`src/rtl/latency_meas.sv`:
```
// -----------------------------------------------------------------------------
// latency_meas
//
// Measures per-transaction latency of an in-order request/response path.
// Every accepted request pushes the current timer value into a small FIFO;
// every response pops the oldest entry. The difference (modulo 2**TW) is the
// transaction latency. The block accumulates min/max/saturating-sum and a
// saturating count of completed transactions.
//
// Ports
//   clk              clock
//   rstn             synchronous active-low reset
//   start_i          pulse: clear stats/timer/FIFO/errors, enter RUN
//   stop_i           pulse: stop accepting requests, drain outstanding
//   req_fire_i       a request was accepted this cycle
//   rsp_fire_i       the oldest outstanding request completed this cycle
//   busy_o           high in RUN or DRAIN
//   done_o           high in DONE (statistics final)
//   outstanding_o    current FIFO occupancy
//   lat_last_o       latency of the most recent completed transaction
//   lat_last_vld_o   one-cycle pulse when lat_last_o updates
//   lat_min_o        minimum latency since start (all ones when none yet)
//   lat_max_o        maximum latency since start
//   lat_sum_o        saturating sum of latencies
//   lat_cnt_o        saturating count of completed transactions
//   err_ovf_o        sticky: request arrived while FIFO full (dropped)
//   err_udf_o        sticky: response arrived while FIFO empty (ignored)
// -----------------------------------------------------------------------------
module latency_meas #(
    parameter int TW = 32,
    parameter int AW = 4,
    parameter int CW = 32,
    parameter int SW = 48
) (
    input  logic          clk,
    input  logic          rstn,
    input  logic          start_i,
    input  logic          stop_i,
    input  logic          req_fire_i,
    input  logic          rsp_fire_i,
    output logic          busy_o,
    output logic          done_o,
    output logic [AW:0]   outstanding_o,
    output logic [TW-1:0] lat_last_o,
    output logic          lat_last_vld_o,
    output logic [TW-1:0] lat_min_o,
    output logic [TW-1:0] lat_max_o,
    output logic [SW-1:0] lat_sum_o,
    output logic [CW-1:0] lat_cnt_o,
    output logic          err_ovf_o,
    output logic          err_udf_o
);

    localparam int DEPTH = 1 << AW;

    typedef enum logic [1:0] {
        S_IDLE  = 2'd0,
        S_RUN   = 2'd1,
        S_DRAIN = 2'd2,
        S_DONE  = 2'd3
    } state_t;

    state_t state_q, state_d;

    logic [TW-1:0] ts_mem [DEPTH];
    logic [AW-1:0] wr_ptr_q, rd_ptr_q;
    logic [AW:0]   count_q, count_d;
    logic [TW-1:0] timer_q;

    logic          busy_q, done_q;
    logic [TW-1:0] lat_last_q;
    logic          lat_last_vld_q;
    logic [TW-1:0] lat_min_q, lat_max_q;
    logic [SW-1:0] lat_sum_q, lat_sum_d;
    logic [CW-1:0] lat_cnt_q;
    logic          err_ovf_q, err_udf_q;

    logic          active, push_req, pop_req, empty, full;
    logic          push, pop, ovf, udf;
    logic [TW-1:0] lat;
    logic [SW:0]   sum_ext;

    // Next-state and datapath decode. start_i suppresses all FIFO activity
    // in its cycle, since the whole block is being cleared anyway.
    always_comb begin
        state_d  = state_q;
        active   = (state_q == S_RUN) || (state_q == S_DRAIN);
        push_req = (state_q == S_RUN) && req_fire_i && !start_i;
        pop_req  = active && rsp_fire_i && !start_i;
        empty    = (count_q == '0);
        full     = (count_q == (AW+1)'(DEPTH));
        pop      = pop_req && !empty;
        udf      = pop_req && empty;
        // A pop in the same cycle frees a slot, so a full FIFO still accepts.
        push     = push_req && (!full || pop);
        ovf      = push_req && full && !pop;
        lat      = timer_q - ts_mem[rd_ptr_q];
        sum_ext  = {1'b0, lat_sum_q} + (SW+1)'(lat);
        lat_sum_d = sum_ext[SW] ? '1 : sum_ext[SW-1:0];

        count_d = count_q;
        if (push && !pop) begin
            count_d = count_q + (AW+1)'(1);
        end else if (pop && !push) begin
            count_d = count_q - (AW+1)'(1);
        end

        // Completion decisions use the post-update occupancy so that the last
        // response (or a stop with nothing in flight) reaches DONE next cycle.
        case (state_q)
            S_IDLE: begin
                if (start_i) state_d = S_RUN;
            end
            S_RUN: begin
                if (start_i)          state_d = S_RUN;
                else if (stop_i)      state_d = (count_d == '0) ? S_DONE : S_DRAIN;
            end
            S_DRAIN: begin
                if (start_i)          state_d = S_RUN;
                else if (count_d == '0) state_d = S_DONE;
            end
            S_DONE: begin
                if (start_i) state_d = S_RUN;
            end
            default: state_d = S_IDLE;
        endcase
    end

    always_ff @(posedge clk) begin
        if (!rstn) begin
            state_q <= S_IDLE;
        end else begin
            state_q <= state_d;
        end
    end

    // busy/done are registered decodes of the state being entered, so they
    // line up with state_q.
    always_ff @(posedge clk) begin
        if (!rstn) begin
            busy_q <= 1'b0;
            done_q <= 1'b0;
        end else begin
            busy_q <= (state_d == S_RUN) || (state_d == S_DRAIN);
            done_q <= (state_d == S_DONE);
        end
    end

    // Timestamp storage; contents are meaningless while the pointers say empty.
    always_ff @(posedge clk) begin
        if (push) begin
            ts_mem[wr_ptr_q] <= timer_q;
        end
    end

    always_ff @(posedge clk) begin
        if (!rstn || start_i) begin
            timer_q        <= '0;
            wr_ptr_q       <= '0;
            rd_ptr_q       <= '0;
            count_q        <= '0;
            lat_last_q     <= '0;
            lat_last_vld_q <= 1'b0;
            lat_min_q      <= '1;
            lat_max_q      <= '0;
            lat_sum_q      <= '0;
            lat_cnt_q      <= '0;
            err_ovf_q      <= 1'b0;
            err_udf_q      <= 1'b0;
        end else begin
            if (active) begin
                timer_q <= timer_q + TW'(1);
            end
            if (push) begin
                wr_ptr_q <= wr_ptr_q + AW'(1);
            end
            if (pop) begin
                rd_ptr_q <= rd_ptr_q + AW'(1);
            end
            count_q        <= count_d;
            lat_last_vld_q <= pop;
            if (pop) begin
                lat_last_q <= lat;
                lat_sum_q  <= lat_sum_d;
                if (lat < lat_min_q) lat_min_q <= lat;
                if (lat > lat_max_q) lat_max_q <= lat;
                if (lat_cnt_q != '1) lat_cnt_q <= lat_cnt_q + CW'(1);
            end
            if (ovf) err_ovf_q <= 1'b1;
            if (udf) err_udf_q <= 1'b1;
        end
    end

    assign busy_o         = busy_q;
    assign done_o         = done_q;
    assign outstanding_o  = count_q;
    assign lat_last_o     = lat_last_q;
    assign lat_last_vld_o = lat_last_vld_q;
    assign lat_min_o      = lat_min_q;
    assign lat_max_o      = lat_max_q;
    assign lat_sum_o      = lat_sum_q;
    assign lat_cnt_o      = lat_cnt_q;
    assign err_ovf_o      = err_ovf_q;
    assign err_udf_o      = err_udf_q;

endmodule

```
`config.mk`:
```
export PLATFORM = ihp-sg13g2
export DESIGN_NAME = latency_meas
export DESIGN_NICKNAME = d
export VERILOG_FILES = /design/src/rtl/latency_meas.sv
export SDC_FILE = /design/constraint.sdc
export NUM_CORES = 1
export LEC_CHECK = 0
export ABC_CLOCK_PERIOD_IN_PS = 10300
export BUFFER_PORTS_ARGS = -buffer_cell sg13g2_buf_2
export CORE_AREA = 35 35 464 467
export CTS_CLUSTER_DIAMETER = 50
export DETAILED_ROUTE_END_ITERATION = 10
export DIE_AREA = 0 0 499 502
export SETUP_SLACK_MARGIN = 0.3
export SLEW_MARGIN = 40
export SYNTH_ARGS = -nofsm -noshare
export SYNTH_HDL_FRONTEND = slang
export SYNTH_SLANG_ARGS = --single-unit
```
`constraint.sdc`:
```
create_clock -name clk -period 10.3 [get_ports clk]
set_input_delay 2.06 -clock clk [delete_from_list [all_inputs] [get_ports clk]]
set_output_delay 2.06 -clock clk [all_outputs]
set_load 0.01 [all_outputs]
```
==> results of run 1 <==
## power groups by stage
stage	Clock, uW	Sequential [uW]	Combinational, uW
after global placement	0	3930	228
after floorplan	0	3930	191
final	2970	3900	236
after global routing	3090	3900	266
after detailed placement	0	3930	231
after CTS	2980	3900	231
## sequential cells by signal, indices dropped and copies added, names as in the netlist, named ones only
name,cells
lat_last_o,32
ts_mem,512
lat_sum_o,48
timer_q,32
outstanding_o,5
err_udf_o,1
rd_ptr_q,4
wr_ptr_q,4
lat_max_o,32
lat_min_o,32
lat_last_vld_o,1
busy_o,1
state_q,2
done_o,1
lat_cnt_o,32
err_ovf_o,1
## metal layers
metal   vias to the layer above  GRT usage  part of all wire
Metal1                    14900          -                 -
Metal2                    13400      0.179              0.51
Metal3                      542      0.128              0.47
Metal4                        3    0.00113             0.025
Metal5                        -          0           0.00019
## final timing paths
check | from | endpoint | slack, ps | depth (start not counted)
min | ts_mem[7][4]$_DFFE_PP_ | ts_mem[7][4]$_DFFE_PP_ | 280 | 2
min reg2reg | ts_mem[7][4]$_DFFE_PP_ | ts_mem[7][4]$_DFFE_PP_ | 280 | 2
max | flop | lat_sum_o[7]$_SDFFE_PP0P_ | 2860 | 31
max reg2reg | flop | lat_sum_o[7]$_SDFFE_PP0P_ | 2860 | 31
## worst reg2reg max path: cells and delay by family, from the launching register on
kind,cells,stage delay (ps)
buf+inv,6,1780
mux,3,570
compound gates,8,1720
xor+xnor,1,230
simple gates,13,2720
flops,1,260
## metrics by stage
| step | util | setup WS [ps] | area [sq um] | instances | power, uW |
|---|---|---|---|---|---|
| floorplan | - | 5840 | 78400 | 4477 | 4120 |
| global placement | 0.426 | 3080 | 78100 | 4525 | 4160 |
| detailed placement | 0.426 | 2860 | 78100 | 4525 | 4160 |
| CTS | 0.463 | 2850 | 84700 | 4704 | 7110 |
| global route | 0.463 | 2160 | 84700 | 4704 | 7250 |
| finish | 0.463 | 2860 | 84700 | 4704 | 7110 |
## placed cells by master (no fill, tap or decap)
cell and n:
a21o_1 36, a21oi_1 109, a21oi_2 6, a221oi_1 55, a22oi_1 29, and2_1 62, and3_1 28, and4_1 15
and4_2 1, buf_1 312, buf_16 135, buf_2 191, buf_8 14, dfrbpq_1 744, inv_1 138, inv_2 11
inv_4 5, mux2_1 471, mux2_2 1, mux4_1 154, nand2_1 270, nand2_2 4, nand2b_1 53, nand3_1 103
nand3b_1 20, nand4_1 47, nor2_1 276, nor2_2 4, nor2b_1 40, nor3_1 128, nor3_2 2, nor4_1 24
nor4_2 2, o21ai_1 258, or2_1 28, or3_1 15, or4_1 5, tiehi 744, xnor2_1 120, xor2_1 44
## cell families (layout without fill, tap and decap cells)
kind of cell | after synthesis | in the layout | share of synthesized area
AOI/OAI and AO/OA | 493 | 493 | 0.0683
and+or+nand+nor | 1127 | 1127 | 0.134
other | 1 | 744 | 0.0000994
buffers and inverters | 579 | 806 | 0.0680
muxes | 626 | 626 | 0.198
DFF | 744 | 744 | 0.499
xor gates and xnor gates | 164 | 164 | 0.0326
## final cells by class
cell class,instances,area [sq um]
tie,744,5400
timing repair buffer,503,4000
clock inverter,30,207
fill,10300,98300
sequential,744,36400
clock buffer,149,6450
multi-input combinational,2410,31600
inverter,124,679
==> results.md, run 1 <==
* Status: finished, violations left
* Violations in the final reports: fanout limit
* CTS root buffer: buf_16
* Die Y at 502 um
* Vias per cell at 6.12
* Gate Count Post-Synth at 3,734
* Worst-Margin Slew at 806 ps
* Routed wire length per instance at 32.1 um
* Internal power at 5980 uW
* Iteration-0 DRC Markers at 1,460
* Buf/Inv on CP at 6
* Top cell type's share of synthesized area at 0.499
* Synth warnings at 1
* Metal4 wire length at 3.74 mm
* CP peak stage delay at 650 ps
* Largest net degree at the start of global routing at 17
* Register bit total from synthesis at 744
* Hold-fix buffers, CTS at 0
* Pwr Density at 83.9 mW/mm^2
* Top FF cell, synth: dfrbpq_1
* Vias at 28,800
* Fraction of layout cells with a size suffix above 1 at 0.0799
* Grt total ovfl at 0
* DP HPWL at 117 mm
* Metal2 wire length at 77.0 mm
* Max-fanout violation count at 1
* Most frequent cells after synthesis: dfrbpq_1 (744), mux2_1 (471), buf_1 (318)
* Clk pwr share at 0.418
* Sequential share of the synthesized area at 0.499
* Port bufs at 191
* Peak supply drop at 2.45 mV
* Synth unique cells at 40
* TritonCTS clock tree: done
* Layout Nets at 4,660
* Synthesized cell area at 0.0730 sq mm
* Cts repair resizes at 0
* CP max FO at 8
* Sw Share at 0.157
* Initial Utilization at 0.399
* Setup violators final at 0
* Longest Clk Path Bufs at 3
* Core area at 0.183 sq mm
* RSZ-0062 raised after global routing: no
* Count leader, synth: dfrbpq_1
* Synth Area per Inst at 19.5 sq um
* Post-synth top area cell: dfrbpq_1
* Max-Cap Viols at 0
* Worst path most repeated cell: buf_1
* Period utilisation layout at 0.723
* DRT Pass-1 Iters at 5
* Clk slew on worst S/H paths at 20 ps
* Fin Setup TNS at 0 ps
* Worst setup EP type: flop
* Combinational share of power at 0.033
* Routed Antenna Nets at 0
* Tot GR Track Use at 0.0759
* Die Wd at 499 um
* Metal3 Routed Length at 70.4 mm
* Slowest CP cell: nor4_1
* GPL Wtd Cong at 0.539
* Worst rel slew slack at 0.679
* Sequential Power Share at 0.549
* Worst-skew pair later-pin latency at 360 ps
* Die footprint at 0.250 sq mm
* Initial antenna violation count at 0
* Switch Pwr at 1120 uW
* Io pins at 192
* Vias in the first global route at 29,200
* Hold_ws at 283 ps
* Final Skew at 9.76 ps
* Setup Crit Path Kind: flop to flop
* WP data arrival at 7680 ps
* Area grow syn2layout at 16.1%
* Fin. Hold Viols at 0
* Setup bufs post-CTS at 0
* First-pass GRT wire length at 224 mm
* Max-slew violations at 0
* Tapcells at 0
* Row cnt at 113
* P_leak at 6.64 uW
* Max Clk Rate at 0.134 GHz
* Synth area leaders: dfrbpq_1 (50%), mux2_1 (12%), mux4_1 (8.0%)
* Ant diodes at 0
* Final min period at 7440 ps
* H-tree depth at 4
* Clock sink count at 744
* Routed Wire Length at 151 mm
* Crit path launch type: flop
* Delay-heaviest family, CP: simple AND/OR/NAND/NOR gates
* Worst Hold Class: flop to flop
* Crit path required time at 10,530 ps
* DRC at 0
* Inserted Clock Buffers at 127
No activity file was read; power rests on OpenSTA's default activity.
==> run 2: changes to the inputs <==
--- a/config.mk
+++ b/config.mk
@@ -5,7 +5,7 @@
 export SDC_FILE = /design/constraint.sdc
 export NUM_CORES = 1
 export LEC_CHECK = 0
-export ABC_CLOCK_PERIOD_IN_PS = 10300
+export ABC_CLOCK_PERIOD_IN_PS = 6350
 export BUFFER_PORTS_ARGS = -buffer_cell sg13g2_buf_2
 export CORE_AREA = 35 35 464 467
 export CTS_CLUSTER_DIAMETER = 50
==> constraint.sdc (replaced) <==
create_clock -name clk -period 6.35 [get_ports clk]
set_input_delay 1.27 -clock clk [delete_from_list [all_inputs] [get_ports clk]]
set_output_delay 1.27 -clock clk [all_outputs]
set_load 0.01 [all_outputs]
==> run 2 against run 1 <==
The run still ends with fanout limit unresolved. Cell count up 1.3%. Global-route usage up 0.079 points. Critical path depth down 1. Cell area up 0.67%. Sequential cell count unchanged. Sequential share of layout area down 0.28 points. Clock power up 61%. Sequential power up 62%. Via count up 0.85%. Worst setup slack worse by 2200 ps. Worst hold slack worse by 3.9 ps. Clock-buffer cell count down 5. Critical path type unchanged. Highest routed layer unchanged.
==> results.md, run 2 (synthesis results as in run 1) <==
* Status: finished, violations left
* Violations in the final reports: fanout limit
* Crit path required time at 6540 ps
* DRT Pass-1 Iters at 5
* Tot GR Track Use at 0.0767
* Final min period at 5720 ps
* Clk slew on worst S/H paths at 30 ps
* Worst setup EP type: flop
* Iteration-0 DRC Markers at 1,385
* Routed wire length per instance at 32.2 um
* Die Y at 502 um
* Core area at 0.183 sq mm
* Setup violators final at 0
* Max Clk Rate at 0.175 GHz
* DP HPWL at 118 mm
* P_leak at 6.62 uW
* Period utilisation layout at 0.901
* Layout Nets at 4,718
* Setup Crit Path Kind: flop to flop
* WP data arrival at 5910 ps
* Routed Antenna Nets at 0
* GPL Wtd Cong at 0.541
* Pwr Density at 135 mW/mm^2
* CTS root buffer: buf_16
* Area grow syn2layout at 16.9%
* Worst path most repeated cell: buf_2
* Peak supply drop at 3.33 mV
* First-pass GRT wire length at 226 mm
* RSZ-0062 raised after global routing: no
* Worst-Margin Slew at 801 ps
* Fin Setup TNS at 0 ps
* Largest net degree at the start of global routing at 17
* Max-slew violations at 0
* Hold-fix buffers, CTS at 0
* Die Wd at 499 um
* Fraction of layout cells with a size suffix above 1 at 0.0913
* Vias per cell at 6.09
* Most frequent cells in the layout: tiehi (744), dfrbpq_1 (742), mux2_1 (471), buf_1 (322), nor2_1 (275)
* Design Power at 11,500 uW
* Row cnt at 113
* Vias at 29,000
* Io pins at 192
* Final Skew at 11.4 ps
* Initial Utilization at 0.399
* Worst rel slew slack at 0.681
* Ant diodes at 0
* Max-Cap Viols at 0
* CP max FO at 8
* Reg with most FFs: ts_mem
* Tapcells at 0
* Port bufs at 191
* Crit path launch type: flop
* Delay-heaviest family, CP: simple AND/OR/NAND/NOR gates
* Grt total ovfl at 0
* Max reg flops at 512
* Worst Hold Class: flop to flop
* Most common cell after layout, fill and taps aside: tiehi
* Buf/Inv on CP at 8
* Longest Clk Path Bufs at 3
* TritonCTS clock tree: done
* Clock sink count at 744
* Fin. Hold Viols at 0
* Die footprint at 0.250 sq mm
* Vias in the first global route at 29,600
* Inserted Clock Buffers at 127
* CP peak stage delay at 310 ps
* Initial antenna violation count at 0
* Worst-skew pair later-pin latency at 360 ps
* Max-fanout violation count at 1
* Slowest CP cell: mux4_1
* DRC at 0
* H-tree depth at 4
* Routed Wire Length at 153 mm
run 2: timing repair:
item,CTS,global route
gates cloned,0,0
hold endpoints to repair,0,0
pin swaps,1,14
setup endpoints to repair,24,102
setup buffers,3,20
resized for setup,1,21
run 2: area by class of cell:
class,instances,area (sq um)
clock inverters,40,278
multi-input cells,2410,31600
fillers,10300,97800
clock buffers,144,6360
flip-flops and latches,744,36500
repair buffers,561,4550
inverters,124,679
tie cells,744,5400
run 2: final timing paths:
| check | from | to | slack (ps) | cells past startpoint |
|---|---|---|---|---|
| hold / removal | ts_mem[11][3]$_DFFE_PP_ | ts_mem[11][3]$_DFFE_PP_ | 280 | 2 |
| setup / recovery | flop | lat_sum_o[19]$_SDFFE_PP0P_ | 630 | 30 |
| hold reg to reg | ts_mem[11][3]$_DFFE_PP_ | ts_mem[11][3]$_DFFE_PP_ | 280 | 2 |
| setup reg to reg | flop | lat_sum_o[19]$_SDFFE_PP0P_ | 630 | 30 |
run 2: through the flow:
stage | instances | hold WS (ps) | util | setup slack, ps | instance area (sq um)
finish | 4767 | 279 | 0.466 | 630 | 85300
global route | 4767 | 292 | 0.466 | 298 | 85300
CTS | 4747 | 283 | 0.465 | 308 | 85100
detailed placement | 4560 | 276 | 0.428 | 276 | 78400
global placement | 4560 | 271 | 0.428 | 377 | 78400
floorplan | 4477 | 262 | - | 1890 | 78400
run 2: where the power goes:
group	total (uW)	internal (uW)	switching (uW)
clock	4790	3220	1560
sequential	6330	6330	2.53
combinational	396	125	271
total	11500	9670	1830
run 2: worst reg2reg max path: cells and delay by family (launching register included):
| kind | cells | stage delay, ps |
|---|---|---|
| flip-flops | 1 | 250 |
| buffers and inverters | 8 | 1460 |
| AO/OA/AOI/OAI | 6 | 1090 |
| AND/OR/NAND/NOR | 13 | 1920 |
| multiplexers | 2 | 600 |
| XOR/XNOR | 1 | 220 |
run 2: per-layer routing:
metal   vias up  global-route usage  wire (um)
Metal5        -                   0          3
Metal1    15000                   -          -
Metal3      550               0.130      71200
Metal4        2            0.000524       3750
Metal2    13500               0.181      78400
